$ cat config.mk
export PLATFORM = ihp-sg13g2
export DESIGN_NAME = fft_r2_seq_ctrl
export DESIGN_NICKNAME = d
export VERILOG_FILES = /design/src/rtl/fft_r2_seq_ctrl.sv
export SDC_FILE = /design/constraint.sdc
export NUM_CORES = 1
export LEC_CHECK = 0
export ABC_AREA = 1
export BUFFER_PORTS_ARGS = -buffer_cell sg13g2_buf_2
export CAP_MARGIN = 20
export CORE_UTILIZATION = 30
export CTS_BUF_LIST = sg13g2_buf_4 sg13g2_buf_8 sg13g2_buf_16
export DETAILED_ROUTE_END_ITERATION = 12
export RECOVER_POWER = 25
export SETUP_SLACK_MARGIN = 0.05
export SLEW_MARGIN = 25
export SYNTH_ARGS = -nofsm -noshare
export SYNTH_HDL_FRONTEND = slang
export SYNTH_SLANG_ARGS = --single-unit
$ cat constraint.sdc
create_clock -name clk_i -period 3.03 [get_ports clk_i]
set_input_delay 0.606 -clock clk_i [delete_from_list [all_inputs] [get_ports clk_i]]
set_output_delay 0.606 -clock clk_i [all_outputs]
set_load 0.01 [all_outputs]
$ cat src/rtl/fft_r2_seq_ctrl.sv
// In-place radix-2 DIT FFT sequencer: stage/butterfly walk, RAM read/write addressing, twiddle indices.
// Optional FFT_R2_SEQ_CTRL_SCALE_EN adds scale_o (per-write divide-by-2 request to the datapath).
module fft_r2_seq_ctrl #(
    parameter int unsigned N_LOG2 = 4,
    parameter int unsigned ADDR_W = N_LOG2,
    parameter int unsigned TW_W   = N_LOG2 - 1
) (
    input  logic              clk_i,
    input  logic              rst_ni,
    input  logic              start_i,
    output logic              busy_o,
    output logic              done_o,
    output logic [N_LOG2-1:0] stage_o,
    output logic              rd_en_o,
    output logic [ADDR_W-1:0] rd_addr_a_o,
    output logic [ADDR_W-1:0] rd_addr_b_o,
    output logic [TW_W-1:0]   twid_idx_o,
    output logic              wr_en_o,
    output logic [ADDR_W-1:0] wr_addr_a_o,
    output logic [ADDR_W-1:0] wr_addr_b_o
`ifdef FFT_R2_SEQ_CTRL_SCALE_EN
    ,
    output logic              scale_o
`endif
);

    localparam int unsigned HALF = 1 << (N_LOG2 - 1);

    localparam logic [1:0] ST_IDLE  = 2'd0;
    localparam logic [1:0] ST_RUN   = 2'd1;
    localparam logic [1:0] ST_DRAIN = 2'd2;
    localparam logic [1:0] ST_DONE  = 2'd3;

    logic [1:0]        state_q, state_d;
    logic [N_LOG2-1:0] s_q, s_d;
    logic [TW_W-1:0]   k_q, k_d;
    logic              busy_q, busy_d;
    logic              done_q, done_d;
    logic [N_LOG2-1:0] stage_q, stage_d;
    logic              rd_en_q, rd_en_d;
    logic [ADDR_W-1:0] rd_addr_a_q, rd_addr_a_d;
    logic [ADDR_W-1:0] rd_addr_b_q, rd_addr_b_d;
    logic [TW_W-1:0]   twid_q, twid_d;
    logic              wr_en_q;
    logic [ADDR_W-1:0] wr_addr_a_q;
    logic [ADDR_W-1:0] wr_addr_b_q;

    logic [ADDR_W-1:0] k_ext, span, j_off, a_addr;

    always_ff @(posedge clk_i) begin
        if (!rst_ni) begin
            state_q     <= ST_IDLE;
            s_q         <= '0;
            k_q         <= '0;
            busy_q      <= 1'b0;
            done_q      <= 1'b0;
            stage_q     <= '0;
            rd_en_q     <= 1'b0;
            rd_addr_a_q <= '0;
            rd_addr_b_q <= '0;
            twid_q      <= '0;
            wr_en_q     <= 1'b0;
            wr_addr_a_q <= '0;
            wr_addr_b_q <= '0;
        end else begin
            state_q     <= state_d;
            s_q         <= s_d;
            k_q         <= k_d;
            busy_q      <= busy_d;
            done_q      <= done_d;
            stage_q     <= stage_d;
            rd_en_q     <= rd_en_d;
            rd_addr_a_q <= rd_addr_a_d;
            rd_addr_b_q <= rd_addr_b_d;
            twid_q      <= twid_d;
            // Write-back trails the read by the one-cycle RAM/ROM latency
            wr_en_q     <= rd_en_q;
            wr_addr_a_q <= rd_addr_a_q;
            wr_addr_b_q <= rd_addr_b_q;
        end
    end

    // Next state; outputs are decoded from the next state so they register in step with it
    always_comb begin
        state_d     = state_q;
        s_d         = s_q;
        k_d         = k_q;
        busy_d      = 1'b0;
        done_d      = 1'b0;
        stage_d     = stage_q;
        rd_en_d     = 1'b0;
        rd_addr_a_d = '0;
        rd_addr_b_d = '0;
        twid_d      = '0;
        k_ext       = '0;
        span        = '0;
        j_off       = '0;
        a_addr      = '0;

        case (state_q)
            ST_IDLE: begin
                if (start_i) begin
                    state_d = ST_RUN;
                    s_d     = '0;
                    k_d     = '0;
                end
            end
            ST_RUN: begin
                if (k_q == TW_W'(HALF - 1)) begin
                    state_d = ST_DRAIN;
                end else begin
                    k_d = k_q + TW_W'(1);
                end
            end
            ST_DRAIN: begin
                if (s_q < N_LOG2'(N_LOG2 - 1)) begin
                    s_d     = s_q + N_LOG2'(1);
                    k_d     = '0;
                    state_d = ST_RUN;
                end else begin
                    state_d = ST_DONE;
                end
            end
            default: begin
                state_d = ST_IDLE;
            end
        endcase

        busy_d  = (state_d != ST_IDLE);
        done_d  = (state_d == ST_DONE);
        rd_en_d = (state_d == ST_RUN);
        stage_d = s_d;

        // Butterfly k of stage s: groups of 2*span, offset j inside the group
        if (rd_en_d) begin
            k_ext       = ADDR_W'(k_d);
            span        = ADDR_W'(1) << s_d;
            j_off       = k_ext & (span - ADDR_W'(1));
            a_addr      = ((k_ext >> s_d) << (s_d + N_LOG2'(1))) | j_off;
            rd_addr_a_d = a_addr;
            rd_addr_b_d = a_addr | span;
            twid_d      = TW_W'(j_off << (N_LOG2'(N_LOG2 - 1) - s_d));
        end
    end

    assign busy_o      = busy_q;
    assign done_o      = done_q;
    assign stage_o     = stage_q;
    assign rd_en_o     = rd_en_q;
    assign rd_addr_a_o = rd_addr_a_q;
    assign rd_addr_b_o = rd_addr_b_q;
    assign twid_idx_o  = twid_q;
    assign wr_en_o     = wr_en_q;
    assign wr_addr_a_o = wr_addr_a_q;
    assign wr_addr_b_o = wr_addr_b_q;
`ifdef FFT_R2_SEQ_CTRL_SCALE_EN
    assign scale_o     = wr_en_q;
`endif

endmodule

; Word-level counts from Yosys, hierarchy flattened
; Cells that the tools add are included.
[totals]
register_bits = 32
output_inout_bits = 27
wordCells = 44
[classes]
n_addsub = 5
order_cmp = 1
n_eq_ne = 5
n_shift = 4
muxes = 11
n_bitwise = 3
reduce_logical = 3
[op_table]
columns = operator, n
row1 = $mux 3, 3
row2 = $pmux 3 s3, 1
row3 = $add 4x1->4 const B, 2
row4 = $mux 4, 2
row5 = $or 4x4->4, 2
row6 = $pmux 4 s2, 1
row7 = $mux 2, 3
row8 = $pmux 2 s3, 1
row9 = $and 3x4->4, 1
row10 = $eq 2x1->1 const B, 2
row11 = $eq 2x2->1 const B, 2
row12 = $lt 4x2->1 const B, 1
row13 = $shl 1x4->4 const A, 1
row14 = $shl 4x4->3, 1
row15 = $shl 4x4->4, 1
row16 = $shr 3x4->4, 1
row17 = $sub 2x4->4 const A, 1
row18 = $sub 4x1->4 const B, 1
row19 = $add 3x1->3 const B, 1
row20 = $eq 3x3->1 const B, 1
row21 = $logic_not 2->1, 1
row22 = $reduce_and 2->1, 1
row23 = $reduce_bool 2->1, 1

; Longest topological paths before layout
; Gate-level depths: netlist of run 1.
[logic_depth]
word_depth = 8
depth_mapped = 14

; Worst setup path after synthesis of run 1
; No wires, ideal clock.
[synth_path]
kind = input to register
from = input port start_i
to = register twid_q[2] (netlist: twid_idx_o[2])
arrival_ps = 1314
t_required_ps = 2905
slack_ps = 1592
stages = 11
path_cell_list = nand2_1 nand2_1 o21ai_1 nor2_1 inv_2 nor2_2 inv_2 nand2_2 nor2_2 a22oi_1 a21oi_1
[synth_via]
elab_chain_cells = 6
elab_cells_between_ends = 13
[synth_rtl]
columns = item, line
row1 = start: declaration, 10  ; input logic start_i,
row2 = $mux 4, 102  ; if (start_i) begin
row3 = $pmux 4 s2, 100  ; case (state_q)
row4 = $shl 1x4->4, 137  ; span = ADDR_W'(1) << s_d;
row5 = $sub 4x1->4, 138  ; j_off = k_ext & (span - ADDR_W'(1));
row6 = $and 3x4->4, 138
row7 = $shl 4x4->3, 142  ; twid_d = TW_W'(j_off << (N_LOG2'(N_LOG2 - 1) - s_d));
row8 = end signal: assignment, 75  ; twid_q <= twid_d;
row9 = end: declaration, 43  ; logic [TW_W-1:0] twid_q, twid_d;
; Parallel ways exist; a longest one is shown, timed or not.
; A chain may end at the register's enable or synchronous reset.

; Final worst setup path of run 1
[layout_path]
from = register state_q[1]
to = register rd_addr_b_q[3] (netlist: rd_addr_b_o[3])
[layout_via]
elab_chain_cells = 7
elab_cells_between_ends = 18
[layout_rtl]
columns = item, line
row1 = start: declaration, 34  ; logic [1:0] state_q, state_d;
row2 = start signal: assignment, 66  ; state_q <= state_d;
row3 = "parallel branches: the longest is 7 deep, another holds $add 4x1->4", --
row4 = end signal: assignment, 74  ; rd_addr_b_q <= rd_addr_b_d;
row5 = end: declaration, 42  ; logic [ADDR_W-1:0] rd_addr_b_q, rd_addr_b_d;
; Several ways; the timed one is not identified.

==> results.cfg, run 1 <==
[setup_path]
critical_path.max_stage_delay_ns = 0.24
cp_max_fo = 6
crit_family = simple AND/OR/NAND/NOR gates
crit_top_cell = nand2_1
critPathLaunchType = register
cp_slowest_cell = dfrbpq_1
cp.required_ns = 3.13
crit_buf_inv = 2
path_cells = inv_4 > nor2_1 > nand2_1 > nand3_1 > nand2_1 > nor2_1 > nor2_1 > inv_1 > nand3_1 > nand2_1 > nand2_1 > nand2_1
worstPathArrival_ns = 1.55
critPathCaptureType = register
path_class = register to register

[clock_network]
postCtsSetupBuffers = 0
cts_resized = 0
cts_inserted_buffers = 9
htreeDepth = 3
cts_tree = built
path_clk_slew_ns = 0.04
clkLatencyLatePin_ns = 0.22
cts.hold.buffers_added = 0
cts_root_buffer = buf_4
clockBufferDepth = 2
clock_sinks = 32

[floorplan]
initial_core_util = 0.318
num_rows = 24
die_area_sq_um = 17000
io-pin-count = 30
core-area_sq_um = 8620
taps = 0
die_y_um = 131
die_x_um = 131

[logic_synthesis]
synth.avg_cell_area_sq_um = 14.9
yosys_warnings = 1
ys_seq_area_frac = 0.572
synth-seq-cells = 32
synthCells = 184
synth.distinct_cells = 20
synthesis.area_sq_um = 2740

[global_routing]
grt_max_degree = 9
grt_antenna_before_repair = 0
grt_pass1_vias = 1292
grt.total_usage = 0.0416
grt_overflow = 0
grt_pass1_wl_um = 7580

[drt]
via_count = 1238
avgViaCountPerCell = 4.85
drt_pass1_iterations = 4
detail_route.wl_per_cell_um = 18.1
routed_wl_um = 4620
antenna_left = 0
drcViolationCount = 0
drtIter0Drc = 55

[power_and_ir_drop]
vdd_drop_max_mv = 1.64
power_leakage_nw = 337
power_density_nw_per_um2 = 243

[place]
place_ws_ns = 1.40
place_congestion = 0.483
dp_hpwl_um = 3650
io_buffers = 29

[layout]
final_common_cell = nand2_1
mostFrequentLayoutCells = 42 x nand2_1, 33 x nor2_1, 32 x dfrbpq_1, 32 x tiehi, 29 x inv_1
syn_to_final_growth_pct = 22.8
nFillCells = 568
drive_gt1_frac = 0.204
n_antenna_cell = 0
nets = 260

[sta]
hold_viol = 0
slew_headroom = 0.893
fin_worst_skew_ns = 0.00335
rsz0062_at_grt = no
fin_crit_ns = 1.45
slew_viol_final = 0
totalNegativeSetupSlack_ns = 0
setup_slack_ns = 1.58
fmax_mhz = 689
setup_viol = 0
drv_fanout = 0
fin_crit_sh = 0.479
worst_pin_slew_ns = 0.269

[worst_hold_path]
hp-class = register to register

[flow_run]
drv_cap = 0

[run_status]
outcome = finished, final reports clean
[Yosys cell counts (all sizes together)]
| library cell | count | area, sq um |
|---|---|---|
| a21oi | 9 | 81.6 |
| nor4 | 1 | 10.9 |
| nand4 | 1 | 10.9 |
| nand2 | 49 | 381 |
| nor2 | 37 | 287 |
| and2 | 1 | 9.07 |
| nand2b | 1 | 9.07 |
| dfrbpq | 32 | 1570 |
| inv | 33 | 191 |
| buf | 1 | 7.26 |
| tiehi | 1 | 7.26 |
| nor3 | 1 | 16.3 |
| a22oi | 2 | 21.7 |
| nand3 | 11 | 99.8 |
| o21ai | 3 | 27.2 |
| a21o | 1 | 12.7 |
[tightest hold or removal path: stages (launching register included)]
cell and delay, ns:
dfrbpq_1 0.18, nand2_1 0.04, inv_1 0.03
[metrics by stage]
step,utilization,power (mW),cells,area (sq um),hold slack [ns]
after CTS,0.391,0.831,255,3370,0.271
after detailed placement,0.376,0.624,246,3240,0.258
after floorplan,-,0.612,215,2960,0.278
final,0.390,0.818,255,3370,0.267
after global routing,0.390,0.850,255,3370,0.281
after global placement,0.376,0.624,246,3240,0.255
[sequential cells by signal, summed over array words and instances, names as in the netlist]
| name | count |
|---|---|
| twid_idx_o | 3 |
| k_q | 3 |
| wr_addr_b_o | 4 |
| wr_addr_a_o | 4 |
| stage_o | 4 |
| wr_en_o | 1 |
| rd_en_o | 1 |
| rd_addr_b_o | 4 |
| state_q | 2 |
| busy_o | 1 |
| rd_addr_a_o | 4 |
| done_o | 1 |
[worst paths after layout]
check	from	to	slack, ns	cells after the start
setup reg to reg	state_q[1]	rd_addr_b_o[3]	1.58	12
hold reg to reg	rd_en_o	wr_en_o	0.27	2
setup / recovery	state_q[1]	rd_addr_b_o[3]	1.58	12
hold / removal	rd_en_o	wr_en_o	0.27	2
[cell families after synthesis]
kind of cell    count (synthesis)  share of synthesized area
flops                          32                      0.572
simple gates                  102                      0.301
compound gates                 15                     0.0523
other cells                     1                    0.00265
buf+inv                        34                     0.0722
[cell type report]
cell class | instances | area, sq um | share of cell area
clock buffer | 9 | 131 | 0.0388
sequential | 32 | 1570 | 0.466
inverter | 33 | 191 | 0.0566
tie | 32 | 232 | 0.0690
multi-input combinational | 117 | 963 | 0.286
timing repair buffer | 32 | 281 | 0.0836
[power breakdown]
group | switching [mW] | total, mW | internal [mW]
sequential | 0.00326 | 0.585 | 0.582
clock | 0.0921 | 0.201 | 0.108
combinational | 0.0224 | 0.0326 | 0.0103
[layer usage]
layer	share of wire	vias to the layer above	GRT usage	wire length, um
Metal5	0.00043	-	0	2
Metal4	0.029	2	0	135
Metal3	0.46	30	0.0667	2100
Metal2	0.51	506	0.104	2370
Metal1	-	700	-	-
Power figures use the tool's default switching activity.
==> run 2: changes to the inputs <==
- clock period: 3.03 -> 1.4 ns (I/O delays scaled with it)
==> results.cfg, run 2 (synthesis results as in run 1) <==
[run_status]
outcome = finished, final reports clean

[worst_hold_path]
worstHoldStart = rst_ni
hold_end = wr_addr_b_o[0]
hp-class = primary input to register
whs_path_depth = 3

[global_routing]
grt_pass1_wl_um = 7600
grtUsagemetal4 = 0
grt_busiest_layer = Metal2
grt_pass1_vias = 1307
grt.total_usage = 0.0408
grt_antenna_before_repair = 0
grt_overflow = 0
grtUsagemetal2 = 0.106
use_metal3 = 0.0624
grt_max_degree = 9

[layout]
syn_to_final_growth_pct = 29.5
fin_cells = 271
n_antenna_cell = 0
drive_gt1_frac = 0.247
mostFrequentLayoutCells = 36 x nand2_1, 32 x tiehi, 30 x dfrbpq_1, 28 x inv_1, 27 x nor2_1
final_common_cell = nand2_1
nets = 276

[drt]
via_count = 1333
antenna_left = 0
drt_pass1_iterations = 4
wl_metal2_um = 2630
detail_route.wl_per_cell_um = 17.8
drcViolationCount = 0
avgViaCountPerCell = 4.92
routed_wl_um = 4820
drtIter0Drc = 65
metal3_length_um = 1990
metal4_length_um = 155

[clock_network]
cts_root_buffer = buf_4
cts_inserted_buffers = 9
clockBufferDepth = 2
path_clk_slew_ns = 0.03
clock_sinks = 32
clkLatencyLatePin_ns = 0.22
htreeDepth = 3
cts_tree = built
cts.hold.buffers_added = 0

[power_and_ir_drop]
pwr-share-comb = 0.041
power_leakage_nw = 329
switching_power_mw = 0.265
p_clk_frac = 0.248
p_sw_frac = 0.149
power_density_nw_per_um2 = 503
p_seq_frac = 0.711
power.total_mw = 1.78
vdd_drop_max_mv = 2.61
p_int_mw = 1.52

[setup_path]
timing.rr.start = state_q[1]
worstPathArrival_ns = 1.39
reg2reg_setup_slack_ns = 0.11
cp_slowest_cell = dfrbpq_2
cp_max_fo = 7
rr_worst_depth = 14
cp.required_ns = 1.50
critical_path.max_stage_delay_ns = 0.22
critPathLaunchType = register
path_cells = inv_4 > nor2_2 > nand3_1 > nand3_1 > nand2_2 > buf_1 > nand3_1 > nand2_1 > nand2_2 > nand2_2 > nand3_1 > nand2_1 > nand2_2 > nand2_1
path_class = register to register
critPathCaptureType = register
r2r_end = rd_addr_b_o[3]

[floorplan]
core-area_sq_um = 8620
num_rows = 24
die_x_um = 131
die_y_um = 131
initial_core_util = 0.318
io-pin-count = 30
die_area_sq_um = 17000
taps = 0

[place]
dp_hpwl_um = 3660
place_inst = 247
io_buffers = 29
place_congestion = 0.477

[sta]
fin_worst_skew_ns = 0.00695
setup_viol = 0
totalNegativeSetupSlack_ns = 0
fmax_mhz = 775
holdWs_ns = 0.248
worst_pin_slew_ns = 0.192
drv_fanout = 0
fin_crit_ns = 1.29
slew_headroom = 0.923
hold_viol = 0
fin_crit_sh = 0.922
slew_viol_final = 0
rsz0062_at_grt = yes

[flow_run]
drv_cap = 0
## run 2: cell types whose count changed in the layout (fill, tap and decap cells not counted), sizes merged
cell,delta
buf,+16
## run 2: power groups by stage
stage	clock network (mW)	registers, mW	logic [mW]
6_report	0.443	1.27	0.0728
5_1_grt	0.493	1.27	0.0849
4_1_cts	0.458	1.27	0.0710
3_5_place_dp	0	1.28	0.0701
3_3_place_gp	0	1.28	0.0694
2_1_floorplan	0	1.28	0.0419
## run 2: worst max path at each step
| stage | startpoint | endpoint | slack [ns] | depth (start not counted) |
|---|---|---|---|---|
| after floorplan | state_q[1] | rd_addr_b_o[1] | 0.23 | 12 |
| after global placement | state_q[1] | twid_idx_o[2] | 0.04 | 12 |
| after detailed placement | state_q[1] | twid_idx_o[2] | 0.006 | 10 |
| after CTS | state_q[1] | twid_idx_o[2] | 0.04 | 10 |
| after global routing | state_q[0] | twid_idx_o[2] | -0.03 | 13 |
| final | state_q[1] | rd_addr_b_o[3] | 0.11 | 14 |
## run 2: what timing repair did
action	CTS	global route
setup endpoints to repair	7	8
gates resized for setup	1	16
setup buffers	1	14
pin swaps	1	10
## run 2: cell type report
class | instances | area (sq um)
Inverter | 33 | 192
Multi-Input combinational cell | 117 | 1010
Timing Repair Buffer | 48 | 410
Sequential cell | 32 | 1570
Tie cell | 32 | 232
Fill cell | 558 | 5070
Clock buffer | 9 | 131
## run 2: stage by stage
stage	util	setup slack, ns	cell area [sq um]
after CTS	0.393	0.0386	3390
after global placement	0.377	0.0350	3250
final	0.412	0.109	3550
after detailed placement	0.377	0.00577	3250
after floorplan	-	0.231	2960
after global routing	0.412	-0.0253	3550
## run 2: metal layers
metal	vias to the layer above	share of wire
Metal3	35	0.41
Metal5	-	0.010
Metal1	729	-
Metal4	4	0.032
Metal2	565	0.54
## run 2: critical path: cells and delay by family (launching register included)
family	cells	cell delay, ns
simple gates	12	0.81
flops	1	0.22
buf+inv	2	0.15
==> run 3: changes to the inputs <==
- PLACE_DENSITY_LB_ADDON: default -> 0.1
==> results.cfg, run 3 (synthesis results as in run 1) <==
[setup_path]
cp.required_ns = 1.50
cp_max_fo = 7
critPathLaunchType = register
path_class = register to register
worstPathArrival_ns = 1.36
critPathCaptureType = register

[sta]
worst_pin_slew_ns = 0.167
setup_viol = 0
drv_fanout = 0
slew_viol_final = 0
fin_worst_skew_ns = 0.00217
setup_slack_ns = 0.141
rsz0062_at_grt = yes
slew_headroom = 0.934
fin_crit_ns = 1.26
fin_crit_sh = 0.899
fmax_mhz = 794
holdWs_ns = 0.248
hold_viol = 0

[layout]
mostFrequentLayoutCells = 37 x nand2_1, 32 x tiehi, 28 x buf_1
syn_to_final_growth_pct = 31.6
multi_input_area_sq_um = 1010
final_common_cell = nand2_1
nFillCells = 581
ff_latch_area_sq_um = 1580
n_antenna_cell = 0
drive_gt1_frac = 0.255
nets = 283

[power_and_ir_drop]
switching_power_mw = 0.258
pwr-share-comb = 0.042
power_density_nw_per_um2 = 493
power_leakage_nw = 320
vdd_drop_max_mv = 3.86
p_clk_frac = 0.245
p_seq_frac = 0.713
p_int_mw = 1.52
p_sw_frac = 0.145

[clock_network]
clock_sinks = 32
cts_inserted_buffers = 9
path_clk_slew_ns = 0.04
clkLatencyLatePin_ns = 0.22
cts_tree = built
clockBufferDepth = 2
htreeDepth = 3
cts_root_buffer = buf_4
cts.hold.buffers_added = 0

[drt]
via_count = 1303
drtIter0Drc = 36
drcViolationCount = 0
avgViaCountPerCell = 4.69
metal4_length_um = 22
detail_route.wl_per_cell_um = 17.0
metal3_length_um = 2250
drt_pass1_iterations = 4
antenna_left = 0
wl_metal2_um = 2450
routed_wl_um = 4720

[flow_run]
drv_cap = 0

[global_routing]
grt_pass1_vias = 1291
grt.total_usage = 0.0407
grt_overflow = 0
grt_pass1_wl_um = 7520
grt_antenna_before_repair = 0
grt_max_degree = 9

[floorplan]
core-area_sq_um = 8620
die_x_um = 131
taps = 0
die_area_sq_um = 17000
initial_core_util = 0.318
num_rows = 24
io-pin-count = 30
die_y_um = 131

[place]
dp_hpwl_um = 3660
io_buffers = 29
place_ws_ns = 0.0458
place_congestion = 0.475

[run_status]
outcome = finished, final reports clean

[worst_hold_path]
hp-class = primary input to register
## run 3: cell types whose count changed in the layout (fill, tap and decap cells not counted)
cell | before | now
buf_2 | 25 | 26
dfrbpq_2 | 2 | 5
inv_1 | 28 | 27
nand2_1 | 36 | 37
nand2_2 | 13 | 12
buf_1 | 22 | 28
dfrbpq_1 | 30 | 27
inv_2 | 4 | 5
## run 3: per-layer routing
layer,vias up,share of wire,global-route usage
Metal5,-,0,0
Metal4,0,0.0047,0
Metal3,6,0.48,0.0689
Metal2,552,0.52,0.0970
Metal1,745,-,-
## run 3: cell type report
type	instances	share of cell area
Inverter	33	0.0539
Timing Repair Buffer	55	0.128
Clock buffer	9	0.0362
Sequential cell	32	0.437
Tie cell	32	0.0644
Multi-Input combinational cell	117	0.280
## run 3: final timing paths
| path | to | cells after the start | from | slack, ns |
|---|---|---|---|---|
| hold / removal | wr_addr_b_o[0] | 3 | rst_ni | 0.25 |
| setup / recovery | rd_addr_b_o[3] | 13 | state_q[1] | 0.14 |
| hold reg to reg | wr_addr_b_o[0] | 2 | rd_addr_b_o[0] | 0.27 |
| setup reg to reg | rd_addr_b_o[3] | 13 | state_q[1] | 0.14 |
## run 3: metrics by stage
stage	area (sq um)	utilization	total power, mW	instances	TNS, ns
floorplan	2960	-	1.32	215	0
global placement	3290	0.382	1.35	253	-0.00162
detailed placement	3290	0.382	1.35	253	0
CTS	3460	0.401	1.80	264	0
global route	3610	0.418	1.85	278	0
finish	3610	0.418	1.78	278	0
## run 3: worst max-delay path, stage by stage, from the launching register on
cell	delay, ns
dfrbpq_2	0.22
inv_4	0.04
nor2_2	0.09
nand3_1	0.10
nand3_1	0.06
nand2_2	0.11
buf_2	0.11
nor2_2	0.11
nor2_2	0.06
inv_1	0.03
nand3_1	0.07
nand2_1	0.05
nand2_2	0.05
nand2_1	0.03
## run 3: power groups by stage
stage                     logic [mW]  registers [mW]  clock network (mW)
after floorplan               0.0419            1.28                   0
after global placement        0.0727            1.28                   0
after detailed placement      0.0725            1.28                   0
after CTS                     0.0730            1.27               0.462
after global routing          0.0870            1.27               0.491
final                         0.0741            1.27               0.436
## run 3: repair_timing
action	4_1_cts	5_1_grt
resized for setup	2	16
endpoints found under the setup margin	6	9
setup buffers	2	14
pin swaps	1	5
